<file path="src/rtl/pong_pkg.sv">
// rtl/pong_pkg.sv - shared pong geometry, FSM encoding and collision helpers
package pong_pkg;

  localparam int CLK_HZ       = 25175000;
  localparam int H_ACTIVE     = 640;
  localparam int V_ACTIVE     = 480;
  localparam int SQ_SIZE      = 16;
  localparam int PDL_HEIGHT   = 96;
  localparam int LPDL_X       = 32;
  localparam int RPDL_X       = 608;
  localparam int SERVE_FRAMES = 60;
  localparam int CENTRE_X     = (H_ACTIVE - SQ_SIZE) / 2;
  localparam int CENTRE_Y     = (V_ACTIVE - SQ_SIZE) / 2;

  typedef enum logic [1:0] {
    SERVE = 2'd0,
    MOVE  = 2'd1,
    MISS  = 2'd2
  } state_t;

  function automatic logic overlaps(input logic [9:0] py, input logic [9:0] pdl);
    return (({1'b0, py} + 11'(SQ_SIZE)) > {1'b0, pdl}) &&
           ({1'b0, py} < ({1'b0, pdl} + 11'(PDL_HEIGHT)));
  endfunction

  // Distance between square centre and paddle centre, clamped to half a paddle.
  function automatic logic [6:0] hit_dist(input logic [9:0] py, input logic [9:0] pdl);
    logic [11:0] a;
    logic [11:0] b;
    logic [11:0] d;
    a = {2'b00, py} + 12'(SQ_SIZE / 2);
    b = {2'b00, pdl} + 12'(PDL_HEIGHT / 2);
    d = (a >= b) ? (a - b) : (b - a);
    return (d > 12'(PDL_HEIGHT / 2)) ? 7'(PDL_HEIGHT / 2) : d[6:0];
  endfunction

endpackage

</file>
<file path="src/rtl/rate_stepper.sv">
// rtl/rate_stepper.sv - velocity accumulator emitting one step per CLK_HZ of accumulated speed
module rate_stepper
  import pong_pkg::*;
#(
  parameter int CLK_HZ    = pong_pkg::CLK_HZ,
  parameter int VEL_WIDTH = 10
) (
  input  logic                 clk_0,
  input  logic                 rst,
  input  logic                 en,
  input  logic                 clr,
  input  logic [VEL_WIDTH-1:0] vel,
  output logic                 step
);

  localparam int AW = $clog2(CLK_HZ) + 1;
  localparam int SW = ((AW > VEL_WIDTH) ? AW : VEL_WIDTH) + 1;
  localparam logic [SW-1:0] LIMIT = SW'(CLK_HZ);

  logic [AW-1:0] acc_q;
  logic [AW-1:0] acc_d;
  logic [SW-1:0] sum;

  assign sum = SW'(acc_q) + SW'(vel);

  always_comb begin
    step  = 1'b0;
    acc_d = acc_q;
    if (en) begin
      if (sum >= LIMIT) begin
        step  = 1'b1;
        acc_d = AW'(sum - LIMIT);
      end else begin
        acc_d = AW'(sum);
      end
    end
  end

  always_ff @(posedge clk_0) begin
    if (rst || clr) begin
      acc_q <= '0;
    end else begin
      acc_q <= acc_d;
    end
  end

endmodule

</file>
<file path="src/rtl/square_motion.sv">
// rtl/square_motion.sv - ball motion, wall bounce, paddle contact and miss detection
module square_motion
  import pong_pkg::*;
#(
  parameter int CLK_HZ    = pong_pkg::CLK_HZ,
  parameter int VEL_WIDTH = 10
) (
  input  logic                 clk_0,
  input  logic                 rst,
  input  logic                 frame_tick,
  input  logic [9:0]           lpdl_y,
  input  logic [9:0]           rpdl_y,
  input  logic [VEL_WIDTH-1:0] sq_xvel,
  input  logic [VEL_WIDTH-1:0] sq_yvel,
  input  logic                 game_over,
  input  logic                 game_startup,
  output logic [9:0]           sq_x,
  output logic [9:0]           sq_y,
  output logic                 paddle_hit,
  output logic [6:0]           hit_y,
  output logic                 sq_missed,
  output logic                 miss_left
);

  localparam int             CW      = $clog2(SERVE_FRAMES + 1);
  localparam logic [CW-1:0]  SERVE_N = CW'(SERVE_FRAMES);
  localparam logic [9:0]     CX      = 10'(CENTRE_X);
  localparam logic [9:0]     CY      = 10'(CENTRE_Y);
  localparam logic [9:0]     X_MAX   = 10'(H_ACTIVE - SQ_SIZE);
  localparam logic [9:0]     Y_MAX   = 10'(V_ACTIVE - SQ_SIZE);
  localparam logic [9:0]     X_LFACE = 10'(LPDL_X);
  localparam logic [9:0]     X_RFACE = 10'(RPDL_X - SQ_SIZE);

  state_t        state_q;
  logic [CW-1:0] serve_cnt_q;
  logic [9:0]    pos_x_q, pos_y_q, sq_x_q, sq_y_q;
  logic          x_right_q, y_down_q;
  logic          paddle_hit_q, sq_missed_q, miss_left_q;
  logic [6:0]    hit_y_q;

  logic freeze, in_move, x_step, y_step, acc_clr;
  logic l_face, r_face, l_edge, r_edge, y_wall, miss_now;

  assign freeze  = game_over | game_startup;
  assign in_move = (state_q == MOVE) && !freeze;

  // Collision terms all use the pre-step position of this cycle.
  assign l_face   = !x_right_q && (pos_x_q == X_LFACE) && overlaps(pos_y_q, lpdl_y);
  assign r_face   =  x_right_q && (pos_x_q == X_RFACE) && overlaps(pos_y_q, rpdl_y);
  assign l_edge   = !x_right_q && (pos_x_q == 10'd0);
  assign r_edge   =  x_right_q && (pos_x_q == X_MAX);
  assign y_wall   = y_down_q ? (pos_y_q == Y_MAX) : (pos_y_q == 10'd0);
  assign miss_now = x_step && !l_face && !r_face && (l_edge || r_edge);
  assign acc_clr  = freeze || miss_now;

  rate_stepper #(.CLK_HZ(CLK_HZ), .VEL_WIDTH(VEL_WIDTH)) u_x_stepper (
    .clk_0 (clk_0),
    .rst   (rst),
    .en    (in_move),
    .clr   (acc_clr),
    .vel   (sq_xvel),
    .step  (x_step)
  );

  rate_stepper #(.CLK_HZ(CLK_HZ), .VEL_WIDTH(VEL_WIDTH)) u_y_stepper (
    .clk_0 (clk_0),
    .rst   (rst),
    .en    (in_move),
    .clr   (acc_clr),
    .vel   (sq_yvel),
    .step  (y_step)
  );

  always_ff @(posedge clk_0) begin
    paddle_hit_q <= 1'b0;
    sq_missed_q  <= 1'b0;
    if (rst) begin
      state_q     <= SERVE;
      serve_cnt_q <= '0;
      pos_x_q     <= CX;
      pos_y_q     <= CY;
      sq_x_q      <= CX;
      sq_y_q      <= CY;
      x_right_q   <= 1'b1;
      y_down_q    <= 1'b1;
      hit_y_q     <= '0;
      miss_left_q <= 1'b0;
    end else if (freeze) begin
      state_q     <= SERVE;
      serve_cnt_q <= '0;
      pos_x_q     <= CX;
      pos_y_q     <= CY;
      sq_x_q      <= CX;
      sq_y_q      <= CY;
    end else begin
      if (frame_tick) begin
        sq_x_q <= pos_x_q;
        sq_y_q <= pos_y_q;
      end
      case (state_q)
        SERVE: begin
          if (serve_cnt_q == SERVE_N) begin
            state_q     <= MOVE;
            serve_cnt_q <= '0;
          end else if (frame_tick) begin
            serve_cnt_q <= serve_cnt_q + 1'b1;
          end
        end
        MOVE: begin
          if (y_step) begin
            if (y_wall)        y_down_q <= ~y_down_q;
            else if (y_down_q) pos_y_q  <= pos_y_q + 10'd1;
            else               pos_y_q  <= pos_y_q - 10'd1;
          end
          if (x_step) begin
            if (l_face || r_face) begin
              x_right_q    <= ~x_right_q;
              paddle_hit_q <= 1'b1;
              hit_y_q      <= hit_dist(pos_y_q, l_face ? lpdl_y : rpdl_y);
            end else if (l_edge || r_edge) begin
              // Miss overrides any same-cycle y step: reposition and serve toward the loser.
              state_q     <= MISS;
              sq_missed_q <= 1'b1;
              miss_left_q <= l_edge;
              x_right_q   <= r_edge;
              y_down_q    <= ~y_down_q;
              pos_x_q     <= CX;
              pos_y_q     <= CY;
            end else if (x_right_q) begin
              pos_x_q <= pos_x_q + 10'd1;
            end else begin
              pos_x_q <= pos_x_q - 10'd1;
            end
          end
        end
        MISS: begin
          state_q     <= SERVE;
          serve_cnt_q <= '0;
        end
        default: state_q <= SERVE;
      endcase
    end
  end

  assign sq_x       = sq_x_q;
  assign sq_y       = sq_y_q;
  assign paddle_hit = paddle_hit_q;
  assign hit_y      = hit_y_q;
  assign sq_missed  = sq_missed_q;
  assign miss_left  = miss_left_q;

endmodule

</file>
<file path="config.mk">
export PLATFORM = asap7
export DESIGN_NAME = square_motion
export DESIGN_NICKNAME = d
export VERILOG_FILES = /design/src/rtl/pong_pkg.sv /design/src/rtl/rate_stepper.sv /design/src/rtl/square_motion.sv
export SDC_FILE = /design/constraint.sdc
export NUM_CORES = 1
export LEC_CHECK = 0
export BUFFER_PORTS_ARGS = -buffer_cell BUFx2_ASAP7_75t_R
export CAP_MARGIN = 25
export CORE_AREA = 1.5 1.5 16.5 19.7
export CORNER = TC
export CTS_BUF_LIST = BUFx8_ASAP7_75t_R
export DETAILED_ROUTE_END_ITERATION = 8
export DIE_AREA = 0 0 18 21.2
export GPL_TIMING_DRIVEN = 0
export PLACE_DENSITY = 0.82
export SYNTH_ARGS = -nofsm -noshare
export SYNTH_HDL_FRONTEND = slang
export SYNTH_SLANG_ARGS = --single-unit
</file>
<file path="constraint.sdc">
# times in ps, capacitances in fF
create_clock -name clk_0 -period 2290 [get_ports clk_0]
set_clock_uncertainty 20 [all_clocks]
set_input_delay 229 -clock clk_0 [delete_from_list [all_inputs] [get_ports clk_0]]
set_output_delay 229 -clock clk_0 [all_outputs]
set_load 1 [all_outputs]
</file>
[Word-level counts from Yosys, hierarchy flattened]
Index checks and enable logic that the tools add are counted.
Word-level totals
  flip-flop bits (word level): 112
  input port bits: 45
  output and inout port bits: 30
  logic and storage cells: 127
Cells by class
  $add $sub $neg: 16
  $lt $le $gt $ge: 8
  eq/ne operators: 12
  multiplexer cells: 35
  bitwise gates (word level): 7
  reductions and logical operators: 35
Operators by type and width (count)
  $mux W10: 9
  $add A26 B10 Y27: 2
  $ge A27 B25 Y1 const B: 2
  $mux W26: 2
  $sub A26 B25 Y26 const B: 2
  $sub A11 B11 Y12: 2
  $add A10 B7 Y11 const B: 2
  $gt A11 B10 Y1: 2
  $lt A10 B11 Y1: 2
  $add A10 B1 Y10 const B: 2
  $eq A10 B10 Y1 const B: 2
  $logic_not A10 Y1: 2
  $sub A10 B1 Y10 const B: 2
  $mux W1: 14
  $gt A12 B6 Y1 const B: 1
  $logic_and A1 B1 Y1: 12
  $mux W12: 1
  $mux W6: 2
  $pmux W6 S2: 1
  $reduce_and A4 Y1: 3
  $add A10 B4 Y11 const B: 1
  $add A10 B5 Y11 const B: 1
  $add A10 B6 Y11 const B: 1
  $ge A11 B11 Y1: 1
  other kinds (24): 42

[Logic depth before layout (Yosys ltp)]
Gate-level depths: netlist (run 1).
  depth in word-level cells: 10
  gate-level depth with buffers: 26
  depth with buffers taken out: 23

[Hierarchy]
Synthesis (run 1) repeated with hierarchy kept, for this count alone.
Second synthesis, totals
  cells, all modules: 1568
  area, all modules: 183.329 um^2
By module, submodules not included
  square_motion: times used 1, cells an instance 890, area each 100.573 um^2, seq. area each 17.204 um^2
  rate_stepper: times used 2, cells an instance 339, area each 41.378 um^2, seq. area each 7.582 um^2

[Least setup slack after synthesis (run 1)]
Ideal clock, no wire load.
  kind: input -> register
  start: input port sq_xvel[1]
  end: register u_x_stepper.acc_q[12]
  setup time: 17.8 ps
  arrival: 924.0 ps
  data required time: 2252.2 ps
  slack: 1328.2 ps
  cell stages on the path: 24
  buffers on the path: 4
  path through: INVx1 > AND2x2 > OA31x2 > OA21x2 > OAI22x1 > FAx1 > MAJx2 > MAJx2 > OA221x2 > OR4x1 > BUFx2 > OR5x1 > OR3x1 > NAND2x1 > AND4x1 > OA21x2 > MAJx2 > OA21x2 > OR3x1 > BUFx2 > AND2x2 > BUFx2 > BUFx2 > OA21x2
Between the ends
  cells in the longest elaborated chain, start to end: 9
  elaborated cells on any way between the ends: 11
  those cells by class: 2 x add/sub; 1 x order compare; 3 x mux; 5 x reduce/logical
Ends and longest elaborated chain
  from (decl): RTL line square_motion.sv:13  | input logic [VEL_WIDTH-1:0] sq_xvel,
  $add A26 B10 Y27 *: RTL line rate_stepper.sv:24  | assign sum = SW'(acc_q) + SW'(vel);
  $ge A27 B25 Y1: RTL line rate_stepper.sv:30  | if (sum >= LIMIT) begin
  $mux W1: RTL line rate_stepper.sv:30
  $mux W1: RTL line rate_stepper.sv:29  | if (en) begin
  $logic_and A1 B1 Y1 (3 in series): RTL line square_motion.sv:53  | assign miss_now = x_step && !l_face && !r_face && (l_edge || r_edge);
  $logic_or A1 B1 Y1: RTL line square_motion.sv:54  | assign acc_clr = freeze || miss_now;
  $logic_or A1 B1 Y1: RTL line rate_stepper.sv:40  | if (rst || clr) begin
  to (signal assigned): RTL line rate_stepper.sv:41  | acc_q <= '0;
  to (signal assigned): RTL line rate_stepper.sv:43  | acc_q <= acc_d;
  to (decl): RTL line rate_stepper.sv:20  | logic [AW-1:0] acc_q;
Every way passes the cells marked *; elsewhere a longest branch is shown, timed or not.
A chain may end at the register's enable or synchronous reset.

[Final worst setup path (run 1)]
  start: input port sq_xvel[1]
  end: register u_x_stepper.acc_q[18]
The elaborated chain is that of the path after synthesis.

==> reports/results.ini, run 1 <==
[status]
status=completed

[detailed_routing]
via_count=12217
detailedRoute.firstIterationViolations=256
route.detailed.drc=0
m3WireLength_um=1869
vias_per_cell=7.782
drt_wl_total_um=3380
wl_m4_um=321
detailedRoute.firstPassIterationCount=4
postRouteAntennaNets=0
routedWlPerCell_um=2.153
m2_routed_length_um=1127

[clock_tree]
cts_made_buffers=9
cts.repair.resized=0
path_clk_slew_ps=22
clkSinkCount=111
cts_tree=built
cts.htree.levels=3
cts-root-buf=BUFx8
clk-insertion-delay-late_ps=59
cts.repair_timing.setup_buffer_count=0
clockBufferDepth=2
hold_buffers=0

[timing]
max-slew-margin-rel_pct=58.70
post-route-period-util_pct=43.33
timing.fmax_ghz=1.008
final-hold-violation-count=0
rsz0062_at_grt=no
worst-slew-pin-transition_ps=132.2
slew_violations=0
final_critical_path_setup_slack_ps=1298
final.min_clock_period_ps=992.3
finalSetupTns_ps=0
setup-violations-final=0

[hold_path]
holdPathStages=1
hp-class=flip-flop to flip-flop
hold_path_startpoint=hit_y[5]
hold-path-endpoint=hit_y[5]

[synth]
mappedNetlistNets=1409
yosys.area_share.xor_xnor_pct=13.11
compound_gate_portion_of_the_synthesized_area_pct=26.29
synth-main-ff-cell=DFFHQNx1
netlist_area_um2=159.5
syn-mean-instance-area_um2=0.1176
synth_fa_ha_area_share_pct=3.409
postSynth.asyncResetShare_pct=0
synth-simple-area-share_pct=28.70
synth-seq-cells=111
synth_sequential_area_ratio_pct=20.29
combinational_family_with_the_most_area_after_synthesis=simple AND/OR/NAND/NOR gates
postSynthCellCount=1356
yosysWarningCount=1
post_synth_num_cell_types=51

[layout]
multiInputGateArea_um2=114.1
final_area_um2=170.7
antenna_cells_inserted=0
layout.filler_cells=1453
post_route_cells_drive_above_1_share_pct=40.47
seqCellArea_um2=32.37
final_net_count=1486
area_growth_pct=6.992

[worst_setup_path]
critPathRequiredTime_ps=2315
timing.critical_path.mode_cell=BUFx2
path_buf_inv=6
worst_path_max_delay_cell=OR5x1
worst-r2r-cell-count=24
cp_max_fo=10
critical-path-max-stage-delay_ps=66
crit_start=sq_xvel[1]
worst_ep_arrival_time_ps=1017
worst_setup_path_end_kind=flip-flop
worst_path_dominant_cell_family=simple AND/OR/NAND/NOR gates
worst-setup-path-type=input port to flip-flop
rrSetupSlack_ps=1417
critical_path.startpoint_type=input port
reg_to_reg_end=u_x_stepper.acc_q[18]
regToRegStartpoint=u_x_stepper.acc_q[1]

[placement]
place.gp.congestion=0.5927
post_dp_cell_area_um2=168.2
placement.io_buffers=66
placement.setup.worst_slack_ps=1237
dpl.hpwl_um=2728

[die]
die_height_um=21.20
coreArea_um2=266.6
die_x_um=18
die_area_um2=381.6
initial_core_util_pct=59.85
placement_rows=66
ios=75

[flow_run]
cap_violations=0

[pwr]
total_leakage_power_nw=166.7
vdd_drop_max_uv=399.8
power_per_cell_area_mw_per_mm2=694.3

[global_routing]
global_route_wire_length_before_repair_um=5335
global_route.usage.total_pct=10.47
grt_start_max_net_pins=19
grt.overflow.total=0
grt_pass1_vias=11193

==> layout by cell type (no fill, tap or decap), types with 5 or more instances in the layout <==
cell type	netlist	layout
AND2x2	90	90
AND3x1	72	72
AND4x1	30	30
AND5x1	11	11
AO21x1	103	103
AO21x2	5	5
AO221x1	17	17
AO22x1	12	12
AO31x2	5	5
AO32x1	7	7
AOI211x1	13	13
AOI21x1	23	23
AOI221x1	5	5
AOI22x1	8	8
BUFx2	75	141
BUFx3	9	9
BUFx8	0	10
DFFHQNx1	111	111
FAx1	8	8
INVx1	135	137
MAJx2	29	29
NAND2x1	76	76
NAND3x1	9	9
NOR2x1	57	57
NOR3x1	7	7
OA211x2	36	36
OA21x2	70	70
OA22x2	5	5
OA31x2	5	5
OAI21x1	38	38
OR2x2	30	30
OR3x1	79	79
OR4x1	14	14
OR5x1	11	11
XNOR2x2	80	80
XOR2x2	46	46
==> flip-flops by register name, indices dropped and copies added (netlist names) <==
register	flops
u_x_stepper.acc_q	26
u_y_stepper.acc_q	26
pos_x_q	10
pos_y_q	10
sq_x	10
sq_y	10
hit_y	6
serve_cnt_q	6
state_q	2
miss_left	1
paddle_hit	1
sq_missed	1
x_right_q	1
y_down_q	1
==> layer usage <==
layer / part of all wire (%) / global-route usage [%] / vias to the layer above
M1: - / - / 4849
M2: 33 / 21.89 / 6605
M3: 55 / 24.51 / 684
M4: 9.5 / 1.697 / 79
M5: 1.8 / 1.750 / 0
M6: 0 / 0 / 0
M7: 0 / 0 / -
==> through the flow <==
stage               hold slack (ps)  std cells   power (W)  utilization (%)
finish                        38.63       1570   0.0001185            64.03
global route                  41.35       1570   0.0001213            64.03
CTS                           39.26       1570   0.0001188            64.03
detailed placement            39.20       1554  0.00008318            63.09
global placement              38.39       1554  0.00008290            63.09
floorplan                     36.59       1356  0.00007910                -
==> cell families after synthesis <==
family / count (synthesis)
buffers and inverters: 226
adder cells (fa/ha/maj): 37
other: 1
XOR/XNOR: 130
flip-flops: 111
AND/OR/NAND/NOR: 490
AO/OA/AOI/OAI: 361
==> Yosys cell counts, types with 5 or more instances <==
master / instances / area share (%)
AOI22x1: 8 / 0.73
NAND2x1: 76 / 4.2
NOR2x1: 57 / 3.1
AO32x1: 7 / 0.51
AOI221x1: 5 / 0.64
OAI21x1: 38 / 2.8
OR3x1: 79 / 4.3
OR2x2: 30 / 1.6
AOI21x1: 23 / 1.7
FAx1: 8 / 1.0
AOI211x1: 13 / 1.4
XNOR2x2: 80 / 8.0
OR5x1: 11 / 0.80
AND2x2: 90 / 4.9
BUFx2: 75 / 3.4
NAND3x1: 9 / 0.90
MAJx2: 29 / 2.4
AO22x1: 12 / 0.99
OR4x1: 14 / 0.90
NOR3x1: 7 / 0.70
XOR2x2: 46 / 4.6
AND4x1: 30 / 1.9
AND3x1: 72 / 3.9
AO31x2: 5 / 0.73
BUFx3: 9 / 0.49
AO21x2: 5 / 0.32
AO221x1: 17 / 1.6
OA211x2: 36 / 2.6
AO21x1: 103 / 5.6
DFFHQNx1: 111 / 20
OA22x2: 5 / 0.46
INVx1: 135 / 3.7
OA31x2: 5 / 0.69
AND5x1: 11 / 0.80
OA21x2: 70 / 4.5
==> worst reg2reg max path: stages (launching register included) <==
cell and delay [ps]:
DFFHQNx1 67, INVx1 23, AOI22x1 13, OA31x2 32, OA21x2 23, OAI22x1 20
FAx1 32, MAJx2 36, MAJx2 31, OA221x2 34, OR4x1 37, BUFx2 32
OR5x1 67, OR3x1 49, NAND2x1 27, AND4x1 33, OA21x2 29, MAJx2 31
OA21x2 36, OR3x1 21, BUFx2 30, AND2x2 32, BUFx2 34, BUFx2 42
OA21x2 28
==> power by group <==
part           switching (W)  leakage [nW]  internal, W
combinational      0.0000120           140    0.0000115
clock              0.0000214          3.02    0.0000163
sequential      0.0000000829          24.2    0.0000572
total              0.0000334           167    0.0000849
==> worst max path at each step <==
stage                             to  slack (ps)  depth (start not counted)
2_1_floorplan  u_x_stepper.acc_q[12]        1328                         24
6_report       u_x_stepper.acc_q[18]        1298                         25
5_1_grt         u_y_stepper.acc_q[4]        1277                         25
4_1_cts         u_y_stepper.acc_q[4]        1302                         25
3_3_place_gp    u_y_stepper.acc_q[4]        1244                         25
3_5_place_dp   u_x_stepper.acc_q[12]        1237                         25
==> area by class of cell <==
class	count	share of cell area, %
Multi-Input combinational cell	1018	66.83
Sequential cell	111	18.96
Buffer	90	4.126
Inverter	136	3.520
Timing Repair Buffer	66	2.819
Tap cell	132	2.255
Clock buffer	10	1.025
Clock inverter	6	0.4357
Tie cell	1	0.02563
(Power assumes the default switching activity.)
==> run 2, diff against run 1 <==
--- a/config.mk
+++ b/config.mk
@@ -5,13 +5,14 @@
 export SDC_FILE = /design/constraint.sdc
 export NUM_CORES = 1
 export LEC_CHECK = 0
+export ABC_AREA = 1
 export BUFFER_PORTS_ARGS = -buffer_cell BUFx2_ASAP7_75t_R
 export CAP_MARGIN = 25
-export CORE_AREA = 1.5 1.5 16.5 19.7
+export CORE_AREA = 1.5 1.5 17.4 20.8
 export CORNER = TC
 export CTS_BUF_LIST = BUFx8_ASAP7_75t_R
 export DETAILED_ROUTE_END_ITERATION = 8
-export DIE_AREA = 0 0 18 21.2
+export DIE_AREA = 0 0 18.9 22.3
 export GPL_TIMING_DRIVEN = 0
 export PLACE_DENSITY = 0.82
 export SYNTH_ARGS = -nofsm -noshare
==> constraint.sdc (replaced) <==
# times in ps, capacitances in fF
create_clock -name clk_0 -period 800 [get_ports clk_0]
set_clock_uncertainty 20 [all_clocks]
set_input_delay 80 -clock clk_0 [delete_from_list [all_inputs] [get_ports clk_0]]
set_output_delay 80 -clock clk_0 [all_outputs]
set_load 1 [all_outputs]
==> run 2 against run 1 <==
Via count grew 2.3%. Global-route usage shrank 0.87 points. Count of clock-buffer cells in the layout down 1. Utilization is 3.4 points lower. Sequential cell count unchanged.
==> reports/results.ini, run 2 <==
[hold_path]
hold_path_startpoint=rst
hp-class=input port to flip-flop

[timing]
post-route-period-util_pct=96.36
finalSetupTns_ps=0
max-slew-margin-rel_pct=70.97
setup-violations-final=0
fin_hold_ws_ps=14.42
timing.fmax_ghz=1.297
final-hold-violation-count=0
final_critical_path_setup_slack_ps=29.12
slew_violations=0
worst-slew-pin-transition_ps=92.90
final.min_clock_period_ps=770.9

[pwr]
p_clk_share_pct=29.0
power_per_cell_area_mw_per_mm2=1877
p_int_w=0.0002379
total_leakage_power_nw=179.0
vdd_drop_max_uv=1007
power.combinational.fraction_pct=23.7
sw_frac_of_total_pct=31.26
seq_power_share_pct=47.3
switching_power_w=0.0001083

[placement]
placement.io_buffers=67
place.gp.congestion=0.5909
placement.setup.worst_slack_ps=-85.74
dpl.hpwl_um=2740
post_dp_cell_area_um2=179.7

[layout]
seqCellArea_um2=32.37
post_route_cells_drive_above_1_share_pct=32.05
final_net_count=1686
area_growth_pct=8.107
layout.filler_cells=1611
final_area_um2=184.5
antenna_cells_inserted=0
multiInputGateArea_um2=122.5
layout_common_cells=INVx1 (251), NOR2x1 (172), NAND2x1 (154)
layout_commonest_cell=INVx1
top_regs=u_x_stepper.acc_q x26, u_y_stepper.acc_q x26

[worst_setup_path]
crit_start=u_x_stepper.acc_q[0]
worst_path_max_delay_cell=DFFHQNx1
regToRegStartpoint=u_x_stepper.acc_q[0]
critical_path.startpoint_type=flip-flop
timing.critical_path.mode_cell=NOR2x1
critical-path-max-stage-delay_ps=60
worst_ep_arrival_time_ps=798
critPathRequiredTime_ps=827
worst_path_dominant_cell_family=simple AND/OR/NAND/NOR gates
path_buf_inv=2
worst_setup_path_end_kind=flip-flop
worst-setup-path-type=flip-flop to flip-flop
cp_max_fo=10

[detailed_routing]
m2_routed_length_um=1173
vias_per_cell=7.022
detailedRoute.firstPassIterationCount=4
wl_m4_um=269
m3WireLength_um=1879
via_count=12500
route.detailed.drc=0
postRouteAntennaNets=0
routedWlPerCell_um=1.899
drt_wl_total_um=3380
detailedRoute.firstIterationViolations=214

[synth]
yosysWarningCount=1
most_common_cell_in_the_netlist=INVx1
synth.area.top_cells=DFFHQNx1 (19%), XOR2x2 (9.3%), NOR2x1 (8.9%)
synth.top_cell.area_share_pct=18.97
mappedNetlistNets=1584
postSynthCellCount=1531
yosys.area.top_type=DFFHQNx1
synth_commonest_cells=INVx1 (250), NOR2x1 (174), NAND2x1 (155), DFFHQNx1 (111), OAI21x1 (101)
syn-mean-instance-area_um2=0.1115
postSynth.asyncResetShare_pct=0
synth_sequential_area_ratio_pct=18.97
synth-seq-cells=111
post_synth_num_cell_types=46
synth-main-ff-cell=DFFHQNx1
netlist_area_um2=170.7

[clock_tree]
cts.htree.levels=3
clk-insertion-delay-late_ps=60
cts_tree=built
cts-root-buf=BUFx8
cts_made_buffers=9
clockBufferDepth=2
clkSinkCount=111
path_clk_slew_ps=21

[die]
die_height_um=22.30
die_x_um=18.90
initial_core_util_pct=56.07
die_area_um2=421.5
coreArea_um2=304.3
placement_rows=71
ios=75

[global_routing]
grt_pass1_vias=11751
grt.overflow.total=0
global_route_wire_length_before_repair_um=5477
grt_start_max_net_pins=18
global_route.usage.total_pct=9.595

[status]
status=completed

[flow_run]
cap_violations=0

run 2: changes by cell type after synthesis, moves of 38 or more:
cell | before | now
AND3x1 | 72 | 34
AOI21x1 | 23 | 94
INVx1 | 135 | 250
NAND2x1 | 76 | 155
NOR2x1 | 57 | 174
OAI21x1 | 38 | 101
OR3x1 | 79 | 28
XNOR2x2 | 80 | 29
XOR2x2 | 46 | 99
run 2: kinds of logic after synthesis:
group,share of synthesized area [%]
xor gates and xnor gates,12.13
buffers and inverters,9.466
AOI/OAI and AO/OA,26.04
DFF,18.97
other,0.02563
adders and majority gates,1.811
and+or+nand+nor,31.56
run 2: cell type report:
type	count	share of cell area (%)
Multi-Input combinational cell	1111	66.42
Sequential cell	111	17.54
Inverter	258	6.219
Timing Repair Buffer	90	3.864
Buffer	51	2.560
Tap cell	142	2.244
Clock buffer	9	0.8535
Clock inverter	7	0.2687
Tie cell	1	0.02371
run 2: power by group through the flow:
| stage | registers, W | logic [W] | clock network, W |
|---|---|---|---|
| 3_5_place_dp | 0.000171 | 0.0000793 | 0 |
| 6_report | 0.000164 | 0.0000822 | 0.000100 |
| 5_1_grt | 0.000164 | 0.0000859 | 0.000106 |
| 2_1_floorplan | 0.000171 | 0.0000677 | 0 |
| 3_3_place_gp | 0.000171 | 0.0000784 | 0 |
| 4_1_cts | 0.000164 | 0.0000801 | 0.000101 |
run 2: path summary, 6_finish.rpt:
| path | end | slack [ps] | cells after the start |
|---|---|---|---|
| max | u_x_stepper.acc_q[18] | 29 | 27 |
| min | sq_missed | 14 | 2 |
| max reg2reg | u_x_stepper.acc_q[18] | 29 | 27 |
| min reg2reg | serve_cnt_q[1] | 40 | 1 |
run 2: stage by stage:
stage | instances | total power (W) | utilization (%)
after global placement | 1740 | 0.0002491 | 59.04
after detailed placement | 1740 | 0.0002499 | 59.04
final | 1780 | 0.0003464 | 60.62
after floorplan | 1531 | 0.0002383 | -
after CTS | 1760 | 0.0003452 | 59.91
after global routing | 1780 | 0.0003559 | 60.62
run 2: layer usage:
layer  vias up  part of all wire (%)  GRT usage (%)
M1        5072                     -              -
M3         540                    56          22.44
M2        6822                    35          20.18
M7           -                     0              0
M5           0                   1.7          1.632
M6           0                     0              0
M4          66                   8.0          1.448
run 2: timing repair:
item / in CTS / in global routing
hold endpoints to repair: 0 / 0
setup buffers: 4 / 19
gates resized for setup: 2 / 6
pin swaps: 3 / 15
setup endpoints to repair: 56 / 52
hold buffers: 0 / 0
cloned: 0 / 1
==> run 3, diff against run 2 <==
--- a/config.mk
+++ b/config.mk
@@ -5,14 +5,13 @@
 export SDC_FILE = /design/constraint.sdc
 export NUM_CORES = 1
 export LEC_CHECK = 0
-export ABC_AREA = 1
 export BUFFER_PORTS_ARGS = -buffer_cell BUFx2_ASAP7_75t_R
 export CAP_MARGIN = 25
-export CORE_AREA = 1.5 1.5 17.4 20.8
+export CORE_AREA = 1.5 1.5 16.9 20.2
 export CORNER = TC
 export CTS_BUF_LIST = BUFx8_ASAP7_75t_R
 export DETAILED_ROUTE_END_ITERATION = 8
-export DIE_AREA = 0 0 18.9 22.3
+export DIE_AREA = 0 0 18.4 21.7
 export GPL_TIMING_DRIVEN = 0
 export PLACE_DENSITY = 0.82
 export SYNTH_ARGS = -nofsm -noshare
==> run 3 against run 2 <==
Global-route usage grew 0.56 points. Register-to-register slack lost 22 ps. Cell count shrank 9.8%. Utilization grew 1.7 points. Cell area shrank 4.9%.
==> reports/results.ini, run 3 (same netlist as run 1, synthesis figures left out) <==
[detailed_routing]
wl_m4_um=335
routedWlPerCell_um=2.180
postRouteAntennaNets=0
detailedRoute.firstIterationViolations=235
detailedRoute.firstPassIterationCount=4
m3WireLength_um=1903
via_count=12543
vias_per_cell=7.810
route.detailed.drc=0
drt_wl_total_um=3501
m2_routed_length_um=1171

[flow_run]
cap_violations=0

[die]
die_height_um=21.70
initial_core_util_pct=56.65
die_area_um2=399.3
ios=75
coreArea_um2=281.6
die_x_um=18.40
placement_rows=68

[clock_tree]
cts-root-buf=BUFx8
clk-insertion-delay-late_ps=60
hold_buffers=0
clkSinkCount=111
path_clk_slew_ps=21
cts_made_buffers=9
cts.htree.levels=3
cts_tree=built
clockBufferDepth=2

[timing]
max-slew-margin-rel_pct=58.50
timing.fmax_ghz=1.262
final-hold-violation-count=0
setup-violations-final=0
worst-slew-pin-transition_ps=132.8
post-route-period-util_pct=99.06
final_critical_path_setup_slack_ps=7.506
fin_hold_ws_ps=27.07
rsz0062_at_grt=yes
slew_violations=0
final.min_clock_period_ps=792.5

[pwr]
total_power_w=0.0003494
total_leakage_power_nw=175.9
vdd_drop_max_uv=1208
power_per_cell_area_mw_per_mm2=1992

[placement]
place.gp.congestion=0.6015
placement.io_buffers=66
dpl.hpwl_um=2730
placement.setup.worst_slack_ps=-74.98
post_dp_cell_area_um2=168.3

[layout]
post_route_cells_drive_above_1_share_pct=42.86
area_growth_pct=9.962
layout_commonest_cell=BUFx2
layout_common_cells=BUFx2 (134), INVx1 (133), DFFHQNx1 (111)
top_regs=u_x_stepper.acc_q x26, u_y_stepper.acc_q x26
layout.filler_cells=1461
final_area_um2=175.4
antenna_cells_inserted=0
final_net_count=1518

[worst_setup_path]
worst_ep_arrival_time_ps=826
regToRegStartpoint=pos_y_q[5]
cp_cell_sequence=BUFx6f, OR4x1, OR2x6, INVx5, FAx1, BUFx3, AOI211x1, AO21x1, AO21x2, BUFx6f, OA211x2, OR2x2, OR5x1, OA211x2, MAJx2, AND2x4, OR3x1, AND2x2, OR3x1, OA211x2, AND3x1, AO32x1
worst-setup-path-type=flip-flop to flip-flop
critical_path.startpoint_type=flip-flop
critical-path-max-stage-delay_ps=59
worst_path_max_delay_cell=DFFHQNx1
timing.critical_path.mode_cell=OA211x2
cp_max_fo=8
critPathRequiredTime_ps=833
worst_setup_path_end_kind=flip-flop
crit_start=pos_y_q[5]

[hold_path]
hold_path_startpoint=rst
hp-class=input port to flip-flop

[global_routing]
grt_start_max_net_pins=20
grt.overflow.total=0
global_route.usage.total_pct=10.15
grt_pass1_vias=11235
global_route_wire_length_before_repair_um=5454

[status]
status=completed

[run 3: changes by cell type in the layout (fill, tap and decap cells not counted), sizes merged, moves of 39 or more]
cell   change
OAI21     -63
XOR2      -53
XNOR2     +54
AOI21     -71
BUF       +49
INV      -126
NAND2     -91
AND3      +39
NOR2     -127
OR3       +51
[run 3: metrics by stage]
step | cells | setup TNS [ps] | utilization (%)
after CTS | 1584 | 0 | 61.26
after detailed placement | 1558 | -3828 | 59.78
after floorplan | 1356 | 0 | -
after global placement | 1558 | -3431 | 59.78
after global routing | 1606 | -15.52 | 62.30
final | 1606 | 0 | 62.30
[run 3: worst paths after layout]
kind	endpoint	slack [ps]	cells after the start
worst min register to register	hit_y[5]	39	1
worst max-delay path	hit_y[3]	8	22
worst min-delay path	hit_y[5]	27	2
worst max register to register	hit_y[3]	8	22
[run 3: layout make-up]
class	instances	area, um^2	area share [%]
Buffer	90	7.436	4.239
Clock buffer	11	1.925	1.097
Clock inverter	5	1.006	0.5735
Inverter	136	6.036	3.441
Multi-Input combinational cell	1018	114.8	65.47
Sequential cell	111	32.37	18.45
Tap cell	136	3.966	2.261
Tie cell	1	0.04374	0.02494
Timing Repair Buffer	98	7.786	4.439
[run 3: timing repair]
item	CTS	global route
setup buffers	10	21
pin swaps	7	20
gates resized for setup	9	25
gates cloned	0	1
endpoints found under the setup margin	69	66
[run 3: layer usage]
| layer | part of all wire, % | GRT usage [%] | vias up |
|---|---|---|---|
| M1 | - | - | 4911 |
| M5 | 2.6 | 2.099 | 0 |
| M4 | 9.6 | 1.892 | 89 |
| M7 | 0 | 0 | - |
| M6 | 0 | 0 | 0 |
| M2 | 33 | 21.34 | 6781 |
| M3 | 54 | 23.21 | 762 |
[run 3: worst max-delay path, delay by kind of cell, from the launching register on]
| kind | cells | cell delay, ps |
|---|---|---|
| AOI/OAI and AO/OA | 7 | 240 |
| and+or+nand+nor | 9 | 283 |
| DFF | 1 | 59 |
| buffers and inverters | 4 | 92 |
| adders and majority gates | 2 | 88 |
[run 3: power by group]
part / internal [W] / switching, W / total (W)
clock: 0.0000516 / 0.0000639 / 0.000115
combinational: 0.0000348 / 0.0000352 / 0.0000701
sequential: 0.000164 / 0.000000233 / 0.000164
total: 0.000250 / 0.0000993 / 0.000349
